[src/rtl/idex_stage_if.sv]
// Bundle of decode-side inputs, forwarding sources, pipeline control and
// EXE-side outputs around the decode-to-execute register.
interface idex_stage_if;
  logic        dec_valid_r;
  logic [31:0] dec_instr_r;
  logic [31:0] dec_pc_r;
  logic [31:0] rf_rdata1;
  logic [31:0] rf_rdata2;
  logic        mem_wb_en;
  logic [4:0]  mem_rd;
  logic [31:0] mem_result;
  logic        wb_wb_en;
  logic [4:0]  wb_rd;
  logic [31:0] wb_result;
  logic        stall;
  logic        flush;

  logic        exe_valid_r;
  logic [3:0]  exe_alu_opc_r;
  logic        exe_sel_pc_r;
  logic [31:0] exe_pc_r;
  logic [31:0] exe_reg1_r;
  logic [31:0] exe_src2_r;
  logic [4:0]  exe_rd_r;
  logic        exe_wb_en_r;
  logic        exe_illegal_r;

  modport master (
    output dec_valid_r, dec_instr_r, dec_pc_r, rf_rdata1, rf_rdata2,
           mem_wb_en, mem_rd, mem_result, wb_wb_en, wb_rd, wb_result,
           stall, flush,
    input  exe_valid_r, exe_alu_opc_r, exe_sel_pc_r, exe_pc_r, exe_reg1_r,
           exe_src2_r, exe_rd_r, exe_wb_en_r, exe_illegal_r
  );

  modport slave (
    input  dec_valid_r, dec_instr_r, dec_pc_r, rf_rdata1, rf_rdata2,
           mem_wb_en, mem_rd, mem_result, wb_wb_en, wb_rd, wb_result,
           stall, flush,
    output exe_valid_r, exe_alu_opc_r, exe_sel_pc_r, exe_pc_r, exe_reg1_r,
           exe_src2_r, exe_rd_r, exe_wb_en_r, exe_illegal_r
  );
endinterface

[src/rtl/idex_stage.sv]
// RV32I decode-to-execute register: decodes OP/OP-IMM/LUI/AUIPC into ALU
// controls, forwards operands from MEM/WB and registers them for the ALU.
module idex_stage (
  input  logic         clk,
  input  logic         rst,
  idex_stage_if.slave  bus
);

  localparam logic [6:0] OPC_OP    = 7'b0110011;
  localparam logic [6:0] OPC_OPIMM = 7'b0010011;
  localparam logic [6:0] OPC_LUI   = 7'b0110111;
  localparam logic [6:0] OPC_AUIPC = 7'b0010111;
  localparam logic [3:0] ALU_ADD   = 4'b0000;
  localparam logic [6:0] F7_ZERO   = 7'b0000000;
  localparam logic [6:0] F7_ALT    = 7'b0100000;

  logic [6:0] opcode;
  logic [2:0] funct3;
  logic [6:0] funct7;
  logic [4:0] rd;

  assign opcode = bus.dec_instr_r[6:0];
  assign funct3 = bus.dec_instr_r[14:12];
  assign funct7 = bus.dec_instr_r[31:25];
  assign rd     = bus.dec_instr_r[11:7];

  // Decode
  logic        supported;
  logic [3:0]  dec_opc;
  logic        dec_sel_pc;
  logic        dec_use_imm;
  logic        dec_zero_rs1;
  logic [31:0] dec_imm;

  always_comb begin
    supported    = 1'b0;
    dec_opc      = ALU_ADD;
    dec_sel_pc   = 1'b0;
    dec_use_imm  = 1'b0;
    dec_zero_rs1 = 1'b0;
    dec_imm      = 32'd0;
    case (opcode)
      OPC_OP: begin
        dec_opc   = {bus.dec_instr_r[30], funct3};
        supported = (funct7 == F7_ZERO) ||
                    ((funct7 == F7_ALT) && ((funct3 == 3'b000) || (funct3 == 3'b101)));
      end
      OPC_OPIMM: begin
        dec_use_imm = 1'b1;
        dec_imm     = {{20{bus.dec_instr_r[31]}}, bus.dec_instr_r[31:20]};
        dec_opc     = {(funct3 == 3'b101) ? bus.dec_instr_r[30] : 1'b0, funct3};
        case (funct3)
          3'b001:  supported = (funct7 == F7_ZERO);
          3'b101:  supported = (funct7 == F7_ZERO) || (funct7 == F7_ALT);
          default: supported = 1'b1;
        endcase
      end
      OPC_LUI: begin
        supported    = 1'b1;
        dec_use_imm  = 1'b1;
        dec_zero_rs1 = 1'b1;
        dec_imm      = {bus.dec_instr_r[31:12], 12'd0};
      end
      OPC_AUIPC: begin
        supported   = 1'b1;
        dec_use_imm = 1'b1;
        dec_sel_pc  = 1'b1;
        dec_imm     = {bus.dec_instr_r[31:12], 12'd0};
      end
      default: supported = 1'b0;
    endcase
  end

  // Operand forwarding; MEM is the younger producer so it takes priority over WB
  logic [1:0][4:0]  rs_idx;
  logic [1:0][31:0] rf_data;
  logic [1:0][31:0] fwd_data;

  assign rs_idx[0]  = bus.dec_instr_r[19:15];
  assign rs_idx[1]  = bus.dec_instr_r[24:20];
  assign rf_data[0] = bus.rf_rdata1;
  assign rf_data[1] = bus.rf_rdata2;

  generate
    for (genvar gi = 0; gi < 2; gi++) begin : g_fwd
      always_comb begin
        fwd_data[gi] = rf_data[gi];
        if (rs_idx[gi] == 5'd0)
          fwd_data[gi] = 32'd0;
        else if (bus.mem_wb_en && (bus.mem_rd == rs_idx[gi]))
          fwd_data[gi] = bus.mem_result;
        else if (bus.wb_wb_en && (bus.wb_rd == rs_idx[gi]))
          fwd_data[gi] = bus.wb_result;
      end
    end
  endgenerate

  // Value to load when neither reset, flush nor stall applies
  logic        load_ok;
  logic        valid_next;
  logic [3:0]  opc_next;
  logic        sel_pc_next;
  logic [31:0] pc_next;
  logic [31:0] reg1_next;
  logic [31:0] src2_next;
  logic [4:0]  rd_next;
  logic        wb_en_next;
  logic        illegal_next;

  assign load_ok = bus.dec_valid_r && supported;

  always_comb begin
    valid_next   = 1'b0;
    opc_next     = ALU_ADD;
    sel_pc_next  = 1'b0;
    pc_next      = 32'd0;
    reg1_next    = 32'd0;
    src2_next    = 32'd0;
    rd_next      = 5'd0;
    wb_en_next   = 1'b0;
    illegal_next = bus.dec_valid_r && !supported;
    if (load_ok) begin
      valid_next  = 1'b1;
      opc_next    = dec_opc;
      sel_pc_next = dec_sel_pc;
      pc_next     = bus.dec_pc_r;
      reg1_next   = dec_zero_rs1 ? 32'd0 : fwd_data[0];
      src2_next   = dec_use_imm ? dec_imm : fwd_data[1];
      rd_next     = rd;
      wb_en_next  = (rd != 5'd0);
    end
  end

  logic        valid_reg;
  logic [3:0]  opc_reg;
  logic        sel_pc_reg;
  logic [31:0] pc_reg;
  logic [31:0] reg1_reg;
  logic [31:0] src2_reg;
  logic [4:0]  rd_reg;
  logic        wb_en_reg;
  logic        illegal_reg;

  always_ff @(posedge clk) begin
    if (rst || bus.flush) begin
      valid_reg   <= 1'b0;
      opc_reg     <= ALU_ADD;
      sel_pc_reg  <= 1'b0;
      pc_reg      <= 32'd0;
      reg1_reg    <= 32'd0;
      src2_reg    <= 32'd0;
      rd_reg      <= 5'd0;
      wb_en_reg   <= 1'b0;
      illegal_reg <= 1'b0;
    end else if (!bus.stall) begin
      valid_reg   <= valid_next;
      opc_reg     <= opc_next;
      sel_pc_reg  <= sel_pc_next;
      pc_reg      <= pc_next;
      reg1_reg    <= reg1_next;
      src2_reg    <= src2_next;
      rd_reg      <= rd_next;
      wb_en_reg   <= wb_en_next;
      illegal_reg <= illegal_next;
    end
  end

  assign bus.exe_valid_r   = valid_reg;
  assign bus.exe_alu_opc_r = opc_reg;
  assign bus.exe_sel_pc_r  = sel_pc_reg;
  assign bus.exe_pc_r      = pc_reg;
  assign bus.exe_reg1_r    = reg1_reg;
  assign bus.exe_src2_r    = src2_reg;
  assign bus.exe_rd_r      = rd_reg;
  assign bus.exe_wb_en_r   = wb_en_reg;
  assign bus.exe_illegal_r = illegal_reg;

endmodule

[src/flat_wrapper.sv]
// flat-port wrapper written by rule: the top's interface ports become plain ports
module idex_stage_flat 
  (clk, rst, bus_dec_valid_r, bus_dec_instr_r, bus_dec_pc_r, bus_rf_rdata1, bus_rf_rdata2, bus_mem_wb_en, bus_mem_rd, bus_mem_result, bus_wb_wb_en, bus_wb_rd, bus_wb_result, bus_stall, bus_flush, bus_exe_valid_r, bus_exe_alu_opc_r, bus_exe_sel_pc_r, bus_exe_pc_r, bus_exe_reg1_r, bus_exe_src2_r, bus_exe_rd_r, bus_exe_wb_en_r, bus_exe_illegal_r);
  idex_stage_if bus_i ();
  input  logic clk;
  input  logic rst;
  input wire logic [$bits(bus_i.dec_valid_r)-1:0] bus_dec_valid_r;
  input wire logic [$bits(bus_i.dec_instr_r)-1:0] bus_dec_instr_r;
  input wire logic [$bits(bus_i.dec_pc_r)-1:0] bus_dec_pc_r;
  input wire logic [$bits(bus_i.rf_rdata1)-1:0] bus_rf_rdata1;
  input wire logic [$bits(bus_i.rf_rdata2)-1:0] bus_rf_rdata2;
  input wire logic [$bits(bus_i.mem_wb_en)-1:0] bus_mem_wb_en;
  input wire logic [$bits(bus_i.mem_rd)-1:0] bus_mem_rd;
  input wire logic [$bits(bus_i.mem_result)-1:0] bus_mem_result;
  input wire logic [$bits(bus_i.wb_wb_en)-1:0] bus_wb_wb_en;
  input wire logic [$bits(bus_i.wb_rd)-1:0] bus_wb_rd;
  input wire logic [$bits(bus_i.wb_result)-1:0] bus_wb_result;
  input wire logic [$bits(bus_i.stall)-1:0] bus_stall;
  input wire logic [$bits(bus_i.flush)-1:0] bus_flush;
  output wire logic [$bits(bus_i.exe_valid_r)-1:0] bus_exe_valid_r;
  output wire logic [$bits(bus_i.exe_alu_opc_r)-1:0] bus_exe_alu_opc_r;
  output wire logic [$bits(bus_i.exe_sel_pc_r)-1:0] bus_exe_sel_pc_r;
  output wire logic [$bits(bus_i.exe_pc_r)-1:0] bus_exe_pc_r;
  output wire logic [$bits(bus_i.exe_reg1_r)-1:0] bus_exe_reg1_r;
  output wire logic [$bits(bus_i.exe_src2_r)-1:0] bus_exe_src2_r;
  output wire logic [$bits(bus_i.exe_rd_r)-1:0] bus_exe_rd_r;
  output wire logic [$bits(bus_i.exe_wb_en_r)-1:0] bus_exe_wb_en_r;
  output wire logic [$bits(bus_i.exe_illegal_r)-1:0] bus_exe_illegal_r;
  assign bus_i.dec_valid_r = bus_dec_valid_r;
  assign bus_i.dec_instr_r = bus_dec_instr_r;
  assign bus_i.dec_pc_r = bus_dec_pc_r;
  assign bus_i.rf_rdata1 = bus_rf_rdata1;
  assign bus_i.rf_rdata2 = bus_rf_rdata2;
  assign bus_i.mem_wb_en = bus_mem_wb_en;
  assign bus_i.mem_rd = bus_mem_rd;
  assign bus_i.mem_result = bus_mem_result;
  assign bus_i.wb_wb_en = bus_wb_wb_en;
  assign bus_i.wb_rd = bus_wb_rd;
  assign bus_i.wb_result = bus_wb_result;
  assign bus_i.stall = bus_stall;
  assign bus_i.flush = bus_flush;
  assign bus_exe_valid_r = bus_i.exe_valid_r;
  assign bus_exe_alu_opc_r = bus_i.exe_alu_opc_r;
  assign bus_exe_sel_pc_r = bus_i.exe_sel_pc_r;
  assign bus_exe_pc_r = bus_i.exe_pc_r;
  assign bus_exe_reg1_r = bus_i.exe_reg1_r;
  assign bus_exe_src2_r = bus_i.exe_src2_r;
  assign bus_exe_rd_r = bus_i.exe_rd_r;
  assign bus_exe_wb_en_r = bus_i.exe_wb_en_r;
  assign bus_exe_illegal_r = bus_i.exe_illegal_r;
  idex_stage u_core (.clk(clk), .rst(rst), .bus(bus_i));
endmodule
[config.mk]
export PLATFORM = ihp-sg13g2
export DESIGN_NAME = idex_stage_flat
export DESIGN_NICKNAME = d
export VERILOG_FILES = /design/src/rtl/idex_stage_if.sv /design/src/rtl/idex_stage.sv /design/src/flat_wrapper.sv
export SDC_FILE = /design/constraint.sdc
export NUM_CORES = 1
export LEC_CHECK = 0
export BUFFER_PORTS_ARGS = -buffer_cell sg13g2_buf_1
export CAP_MARGIN = 20
export CORE_MARGIN = 22
export CORE_UTILIZATION = 30
export CTS_BUF_LIST = sg13g2_buf_4 sg13g2_buf_8
export DETAILED_ROUTE_END_ITERATION = 16
export GPL_ROUTABILITY_DRIVEN = 0
export PLACE_DENSITY_LB_ADDON = 0.05
export SYNTH_ARGS = -nofsm -noshare
export SYNTH_HDL_FRONTEND = slang
export SYNTH_SLANG_ARGS = --single-unit
[constraint.sdc]
create_clock -name clk -period 2.4 [get_ports clk]
set_clock_uncertainty 0.15 [all_clocks]
set_input_delay 0.72 -clock clk [delete_from_list [all_inputs] [get_ports clk]]
set_output_delay 0.72 -clock clk [all_outputs]
set_load 0.02 [all_outputs]
==> flow_summary.yaml, run 1 <==
logic_synthesis:
  synth-main-ff-cell: "dfrbpq_1"
  synthTopCellsByArea: "dfrbpq_1 (42%), a221oi_1 (9.6%), buf_8 (6.5%)"
  synth_common_cells: "dfrbpq_1 (109), a221oi_1 (83), nand2_1 (73), nand2b_1 (68), o21ai_1 (65)"
  syn_area_um2: 12600
  yosysTopAreaCell: "dfrbpq_1"
  synthDominantCellAreaShare_pct: 42.4
  synth_seq_cells: 109
  yosysMostFrequentCell: "dfrbpq_1"
  yosysWarnings: 1
  syn_inst: 739
  avgSynthCellArea_um2: 17.1
  ys_seq_area_share_pct: 42.4
  ys_types: 32
floorplanning:
  taps: 0
  io_pins: 318
  die_w_um: 249
  fp.coreArea_um2: 41700
  die_h_um: 249
  num_rows: 54
  start_util_pct: 30.2
  die_area_um2: 62000
clock_tree:
  holdBufCountCts: 0
  cts_resized: 0
  cts_root_buf: "buf_8"
  cts_tree: "built"
  clock_path_buffers: 2
  clkTransAtPathRegs_ns: 0.04
  htreeDepth: 4
  insertion_delay_ns: 0.24
  clock_sinks: 109
  cts_setup_buffers: 0
  numCtsBuffers: 17
drt:
  drt-initial-drc-count: 354
  finalWirelength_um: 43300
  wl_metal2_um: 21200
  drc_errors: 0
  firstDrtPassIters: 4
  wl_metal4_um: 766
  via_count: 7060
  avgRoutedWirePerCell_um: 35.1
  detailroute.wirelength.metal3_um: 21400
  antenna_left: 0
  viasPerCell: 5.72
grt:
  grt_pass1_wl_um: 60800
  grt_max_degree: 17
  grt_pass1_vias: 7652
  grt.total_usage_pct: 9.13
  overflow: 0
  antenna_found_initial: 0
timing:
  drv_slew: 0
  max_slew_margin_pct: 86.0
  final-hold-violation-count: 0
  worst_pin_slew_ns: 0.351
  rsz0062_at_grt: "no"
  fin_setup_tns_ns: 0
  clock.fmax_mhz: 445
  fin_crit_ns: 2.24
  worst_slack_ns: 0.155
  drv_fanout: 1
  timing.final.crit_share_pct: 93.5
  setup_viol: 0
critical_path:
  crit_slowest_cell: "nor4_1"
  critPathKind: "input port to flip-flop"
  worst_setup_path_start_kind: "input port"
  required_ns: 2.35
  end_kind: "flip-flop"
  r2r_setup_slack_ns: 1.57
  r2r_cells: 3
  r2r_start: "u_core.bus.exe_src2_r[11]"
  worstReg2RegEnd: "u_core.bus.exe_src2_r[11]"
  cp_data_arrival_time_ns: 2.19
  slowest_delay_ns: 0.33
  crit_chain: "buf_1 > xor2_1 > nor4_1 > and3_1 > buf_8 > buf_2 > buf_2 > a221oi_1 > nand3b_1 > a221oi_1"
  cp_max_fo: 7
min_path:
  min_path_type: "flip-flop to flip-flop"
  min_from: "u_core.bus.exe_reg1_r[17]"
  holdPathEnd: "u_core.bus.exe_reg1_r[17]"
  min_path_cells: 2
placed_design:
  numPlacedInstances: 1215
  io_buffers: 317
  pre_cts_ws_ns: -0.0918
  dpl_cell_area_um2: 15600
  dpl.hpwl_um: 37200
status:
  status: "finished with violations"
  violations: "fanout limit"
cells_and_area:
  diodes: 0
  layout-drive-gt1-share_pct: 3.89
  nets: 1443
  final_util_pct: 38.3
  area_growth_pct: 26.9
  final-instance-count-excl-fill: 1235
  finalInstanceArea_um2: 16000
power_and_ir_drop:
  power_leakage_nw: 1650
  powerDensity_nw_per_um2: 242
  ir_worst_vdd_uv: 8140
flow_run:
  drv_cap: 0
layer usage:
layer,global-route usage (%),share of wire [%],vias to the layer above
Metal1,-,-,3710
Metal2,21.1,49,3266
Metal3,16.0,49,84
Metal4,0,1.8,0
Metal5,0,0,-
sequential cells by signal (all words and copies together), names as in the netlist:
register / cells
u_core.bus.exe_pc_r: 32
u_core.bus.exe_valid_r: 1
u_core.bus.exe_rd_r: 5
u_core.bus.exe_alu_opc_r: 4
u_core.bus.exe_sel_pc_r: 1
u_core.bus.exe_src2_r: 32
u_core.bus.exe_illegal_r: 1
u_core.bus.exe_reg1_r: 32
u_core.bus.exe_wb_en_r: 1
critical path, delay by kind of cell:
kind	cells	cell delay, ns
and+or+nand+nor	3	0.74
buffers and inverters	4	0.44
AOI/OAI and AO/OA	2	0.19
xor gates and xnor gates	1	0.11
final cells by class:
| class | count | area, µm² |
|---|---|---|
| clock buffer | 17 | 401 |
| clock inverter | 3 | 16.3 |
| fill | 2792 | 25700 |
| inverter | 4 | 21.8 |
| multi-input combinational | 546 | 6000 |
| sequential | 109 | 5340 |
| tie | 109 | 791 |
| timing repair buffer | 447 | 3430 |
how the worst max path moves through the flow:
stage,startpoint,end,slack (ns),depth (start not counted)
floorplan,bus_dec_instr_r[22],u_core.bus.exe_src2_r[12],0.34,8
global placement,bus_dec_instr_r[22],u_core.bus.exe_src2_r[5],-0.08,10
detailed placement,bus_dec_instr_r[22],u_core.bus.exe_src2_r[5],-0.09,10
CTS,bus_dec_instr_r[22],u_core.bus.exe_src2_r[5],0.16,10
global route,bus_dec_instr_r[22],u_core.bus.exe_src2_r[5],0.06,10
finish,bus_dec_instr_r[21],u_core.bus.exe_src2_r[5],0.16,10
cell families after synthesis:
group	count (synthesis)	share of synthesized area, %
and+or+nand+nor	279	20.7
buffers and inverters	83	9.98
muxes	32	4.61
xor gates and xnor gates	21	2.42
other	1	0.0576
DFF	109	42.4
AOI/OAI and AO/OA	214	19.9
metrics by stage:
step | total power, mW | hold slack [ns]
6_report | 3.88 | 0.132
3_5_place_dp | 2.89 | 0.125
5_1_grt | 4.01 | 0.147
2_1_floorplan | 2.72 | 0.171
4_1_cts | 3.91 | 0.136
3_3_place_gp | 2.89 | 0.121
power by group:
part,total [mW],switching (mW),internal (mW)
Combinational,0.401,0.226,0.175
Clock,1.02,0.496,0.522
Sequential,2.46,0.000698,2.46
Total,3.88,0.723,3.15
cell usage in the layout, fill, tap and decap left out, types with 7 or more instances in the layout:
cell type / n
xor2_1: 17
inv_1: 7
buf_1: 418
buf_2: 17
nand2b_1: 68
buf_8: 24
tiehi: 109
mux2_1: 32
nand3b_1: 33
dfrbpq_1: 109
nor2_1: 43
nor4_1: 8
o21ai_1: 65
a221oi_1: 83
nand2_1: 73
a22oi_1: 54
and3_1: 36
a21oi_1: 7
No activity file was read; power rests on OpenSTA's default activity.
==> run 2: changes to the inputs <==
--- a/config.mk
+++ b/config.mk
@@ -10,9 +10,10 @@
 export CORE_MARGIN = 22
 export CORE_UTILIZATION = 30
 export CTS_BUF_LIST = sg13g2_buf_4 sg13g2_buf_8
+export CTS_CLUSTER_SIZE = 5
 export DETAILED_ROUTE_END_ITERATION = 16
 export GPL_ROUTABILITY_DRIVEN = 0
-export PLACE_DENSITY_LB_ADDON = 0.05
+export PLACE_DENSITY = 0.64
 export SYNTH_ARGS = -nofsm -noshare
 export SYNTH_HDL_FRONTEND = slang
 export SYNTH_SLANG_ARGS = --single-unit
==> constraint.sdc (replaced) <==
create_clock -name clk -period 2.4 [get_ports clk]
set_clock_uncertainty 0.15 [all_clocks]
set_input_delay 0.12 -clock clk [delete_from_list [all_inputs] [get_ports clk]]
set_output_delay 0.12 -clock clk [all_outputs]
set_load 0.02 [all_outputs]
==> flow_summary.yaml, run 2 (synthesized netlist as in run 1, its figures left out) <==
status:
  status: "finished with violations"
  violations: "fanout limit"
drt:
  drt-initial-drc-count: 452
  antenna_left: 0
  viasPerCell: 5.85
  wl_metal4_um: 1440
  firstDrtPassIters: 5
  via_count: 7437
  wl_metal2_um: 20600
  finalWirelength_um: 43200
  avgRoutedWirePerCell_um: 34.0
  drc_errors: 0
  detailroute.wirelength.metal3_um: 21200
timing:
  fin_crit_ns: 1.88
  drv_slew: 0
  max_slew_margin_pct: 81.2
  whs_ns: 0.0111
  timing.final.crit_share_pct: 78.3
  fin_setup_tns_ns: 0
  final-hold-violation-count: 0
  setup_viol: 0
  worst_pin_slew_ns: 0.471
  rsz0062_at_grt: "no"
  drv_fanout: 1
  clock.fmax_mhz: 532
clock_tree:
  clock_sinks: 109
  clock_path_buffers: 2
  cts_tree: "built"
  clkTransAtPathRegs_ns: 0.04
  numCtsBuffers: 17
  insertion_delay_ns: 0.24
  cts_setup_buffers: 0
  htreeDepth: 4
  cts_root_buf: "buf_8"
cells_and_area:
  final_cell_mix: "buf_1 (423), dfrbpq_1 (109), tiehi (109)"
  final-instance-count-excl-fill: 1271
  diodes: 0
  mostFrequentLayoutCell: "buf_1"
  layout-drive-gt1-share_pct: 1.89
  area_growth_pct: 31.7
  finalInstanceArea_um2: 16600
  nets: 1479
  final_util_pct: 39.8
placed_design:
  numPlacedInstances: 1196
  io_buffers: 317
  dpl_cell_area_um2: 15300
  dpl.hpwl_um: 36300
floorplanning:
  num_rows: 54
  die_area_um2: 62000
  die_h_um: 249
  start_util_pct: 30.2
  taps: 0
  fp.coreArea_um2: 41700
  io_pins: 318
  die_w_um: 249
power_and_ir_drop:
  ir_worst_vdd_uv: 4300
  powerDensity_nw_per_um2: 234
  power_leakage_nw: 1630
grt:
  overflow: 0
  grt_pass1_vias: 7765
  grt.total_usage_pct: 9.09
  grt_busiest_layer: "Metal2"
  grt_pass1_wl_um: 61000
  grt_max_degree: 17
  grtUsagemetal2_pct: 20.6
  antenna_found_initial: 0
  grtUsagemetal4_pct: 0.369
  grtUsagemetal3_pct: 15.9
critical_path:
  worst-path-buf-inv: 3
  cp_data_arrival_time_ns: 1.83
  cp_max_fo: 8
  path_delay_family: "buffers and inverters"
  slowest_delay_ns: 0.37
  worst_setup_path_start_kind: "input port"
  critPathKind: "input port to flip-flop"
  crit_chain: "dlygate4sd3_1 > buf_1 > xor2_1 > o21ai_1 > a21o_1 > a22oi_1 > or4_1 > buf_1 > o21ai_1"
  crit_slowest_cell: "dlygate4sd3_1"
  end_kind: "flip-flop"
  required_ns: 2.36
min_path:
  min_path_type: "input port to flip-flop"
flow_run:
  drv_cap: 0
==> run 2: layer usage <==
metal   vias to the layer above  share of wire, %
Metal1                     3783                 -
Metal2                     3444                48
Metal3                      210                49
Metal4                        0               3.3
Metal5                        -                 0
==> run 2: worst reg2reg max path: cells and delay by family, from the launching register on <==
kind	cells	stage delay (ns)
AOI/OAI and AO/OA	2	0.34
DFF	1	0.20
==> run 2: final timing paths <==
| path | start | slack [ns] | to | cells after the start |
|---|---|---|---|---|
| worst min register to register | u_core.bus.exe_reg1_r[28] | 0.13 | u_core.bus.exe_reg1_r[28] | 2 |
| worst max-delay path | bus_dec_instr_r[14] | 0.52 | u_core.bus.exe_reg1_r[27] | 9 |
| worst min-delay path | bus_mem_result[18] | 0.01 | u_core.bus.exe_reg1_r[18] | 4 |
| worst max register to register | u_core.bus.exe_src2_r[15] | 1.57 | u_core.bus.exe_src2_r[15] | 2 |
==> run 2: area by class of cell <==
class | count | area [µm²]
clock buffer | 17 | 401
inverter | 4 | 21.8
multi-input combinational | 546 | 6000
timing repair buffer | 483 | 4030
tie | 109 | 791
clock inverter | 3 | 16.3
fill | 2664 | 25100
sequential | 109 | 5340
==> run 2: metrics by stage <==
| stage | power [mW] | setup WS (ns) |
|---|---|---|
| CTS | 3.91 | 0.564 |
| finish | 3.89 | 0.521 |
| detailed placement | 2.87 | 0.499 |
| floorplan | 2.72 | 0.939 |
| global placement | 2.86 | 0.506 |
| global route | 4.02 | 0.432 |
==> run 2: report_power, final <==
part	switching, mW	internal [mW]
logic	0.229	0.215
registers	0.000783	2.46
clock network	0.465	0.521
==> run 2: repair_timing <==
action | CTS | global route
gates resized for setup | 0 | 0
endpoints found under the hold margin | 57 | 0
hold buffers | 55 | 0
==> run 3: changes to the inputs <==
==> constraint.sdc (replaced) <==
create_clock -name clk -period 1.75 [get_ports clk]
set_clock_uncertainty 0.15 [all_clocks]
set_input_delay 0.0875 -clock clk [delete_from_list [all_inputs] [get_ports clk]]
set_output_delay 0.0875 -clock clk [all_outputs]
set_load 0.02 [all_outputs]
==> flow_summary.yaml, run 3 (synthesized netlist as in run 1, its figures left out) <==
clock_tree:
  insertion_delay_ns: 0.24
  cts_tree: "built"
  htreeDepth: 4
  cts_setup_buffers: 0
  clock_sinks: 109
  cts_root_buf: "buf_8"
  clock_path_buffers: 2
  clkTransAtPathRegs_ns: 0.03
  numCtsBuffers: 17
cells_and_area:
  diodes: 0
  nets: 1525
  final_cell_mix: "buf_1 (420), dfrbpq_1 (109), tiehi (109)"
  layout-drive-gt1-share_pct: 4.18
  area_growth_pct: 37.2
  nFillCells: 2627
  mostFrequentLayoutCell: "buf_1"
timing:
  drv_fanout: 1
  drv_slew: 0
  fin_setup_tns_ns: 0
  clock.fmax_mhz: 600
  whs_ns: 0.0132
  rsz0062_at_grt: "no"
  max_slew_margin_pct: 86.1
  worst_pin_slew_ns: 0.348
  timing.final.crit_share_pct: 95.2
  final-hold-violation-count: 0
  setup_viol: 0
  fin_crit_ns: 1.67
grt:
  grt.total_usage_pct: 9.21
  antenna_found_initial: 0
  grt_pass1_vias: 8021
  grt_max_degree: 17
  grt_pass1_wl_um: 62400
  overflow: 0
power_and_ir_drop:
  power_switching_uw: 948
  ir_worst_vdd_uv: 7550
  p_clk_share_pct: 25.0
  swShare_pct: 17.7
  power_leakage_nw: 1610
  combPwrFrac_pct: 12.2
  powerDensity_nw_per_um2: 310
  internal_power_mw: 4.42
  p_seq_share_pct: 62.8
critical_path:
  worst_setup_path_start_kind: "input port"
  required_ns: 1.69
  r2r_start: "u_core.bus.exe_src2_r[13]"
  r2r_cells: 2
  worstReg2RegEnd: "u_core.bus.exe_src2_r[13]"
  end_kind: "flip-flop"
  critPathKind: "input port to flip-flop"
  r2r_setup_slack_ns: 0.96
  cp_data_arrival_time_ns: 1.60
  cp_max_fo: 7
drt:
  avgRoutedWirePerCell_um: 32.8
  drc_errors: 0
  firstDrtPassIters: 4
  via_count: 7693
  antenna_left: 0
  drt-initial-drc-count: 415
  finalWirelength_um: 43200
  viasPerCell: 5.84
floorplanning:
  start_util_pct: 30.2
  taps: 0
  die_w_um: 249
  die_area_um2: 62000
  die_h_um: 249
  io_pins: 318
  fp.coreArea_um2: 41700
  num_rows: 54
status:
  violations: "fanout limit"
  status: "finished with violations"
min_path:
  holdPathEnd: "u_core.bus.exe_src2_r[28]"
  min_from: "bus_mem_result[28]"
  min_path_cells: 4
  min_path_type: "input port to flip-flop"
placed_design:
  io_buffers: 317
  dpl.hpwl_um: 36000
flow_run:
  drv_cap: 0
==> run 3: cell count changes in the layout (fill, tap and decap cells not counted), moves of 3 or more <==
cell	change
buf_1	-3
buf_2	+18
buf_4	+6
buf_8	+6
dlygate4sd3_1	+19
==> run 3: cell type report <==
cell class	instances	area (µm²)	share of cell area [%]
Multi-Input combinational cell	546	6010	34.8
Inverter	4	21.8	0.126
Clock buffer	17	401	2.32
Sequential cell	109	5340	30.9
Clock inverter	3	16.3	0.0944
Timing Repair Buffer	529	4710	27.3
Tie cell	109	791	4.57
==> run 3: worst max path at each step <==
stage	start	end	slack (ns)	cells after the start
after floorplan	bus_dec_instr_r[22]	u_core.bus.exe_src2_r[12]	0.32	8
after global placement	bus_dec_instr_r[24]	u_core.bus.exe_src2_r[9]	0.10	9
after detailed placement	bus_dec_instr_r[21]	u_core.bus.exe_src2_r[1]	0.08	10
after CTS	bus_dec_instr_r[31]	u_core.bus.exe_reg1_r[28]	0.04	11
after global routing	bus_dec_instr_r[31]	u_core.bus.exe_src2_r[3]	0.0006	9
final	bus_dec_instr_r[31]	u_core.bus.exe_src2_r[3]	0.08	9
==> run 3: power by group through the flow <==
stage               clock network [mW]  registers [mW]  logic, mW
detailed placement                   0            3.41      0.539
CTS                               1.38            3.37      0.642
global placement                     0            3.41      0.536
floorplan                            0            3.41      0.326
finish                            1.34            3.37      0.652
global route                      1.47            3.37      0.713
==> run 3: layer usage <==
metal | wire length (µm) | global-route usage, % | part of all wire (%) | vias up
Metal5 | 21 | 0 | 0.049 | -
Metal4 | 1750 | 0.234 | 4.1 | 6
Metal3 | 20800 | 15.7 | 48 | 248
Metal2 | 20600 | 21.5 | 48 | 3572
Metal1 | - | - | - | 3867
==> run 3: critical path: stages <==
cell	delay, ns
dlygate4sd3_1	0.37
buf_1	0.09
nor4_2	0.09
buf_2	0.11
nand3_1	0.14
a21o_1	0.15
a21o_1	0.22
buf_1	0.18
a221oi_1	0.17
==> run 3: through the flow <==
stage	util (%)	cell area (µm²)	power, mW	instances	setup WS [ns]
final	41.4	17300	5.36	1317	0.0835
after global routing	41.4	17300	5.55	1317	0.000619
after CTS	41.4	17300	5.40	1319	0.0395
after detailed placement	37.5	15700	3.95	1225	0.0767
after global placement	37.5	15700	3.94	1225	0.101
after floorplan	-	13400	3.74	847	0.321
==> run 3: timing repair <==
item	in CTS	in global routing
hold buffers	74	0
gates resized for setup	0	6
setup endpoints to repair	0	39
hold endpoints to repair	81	0
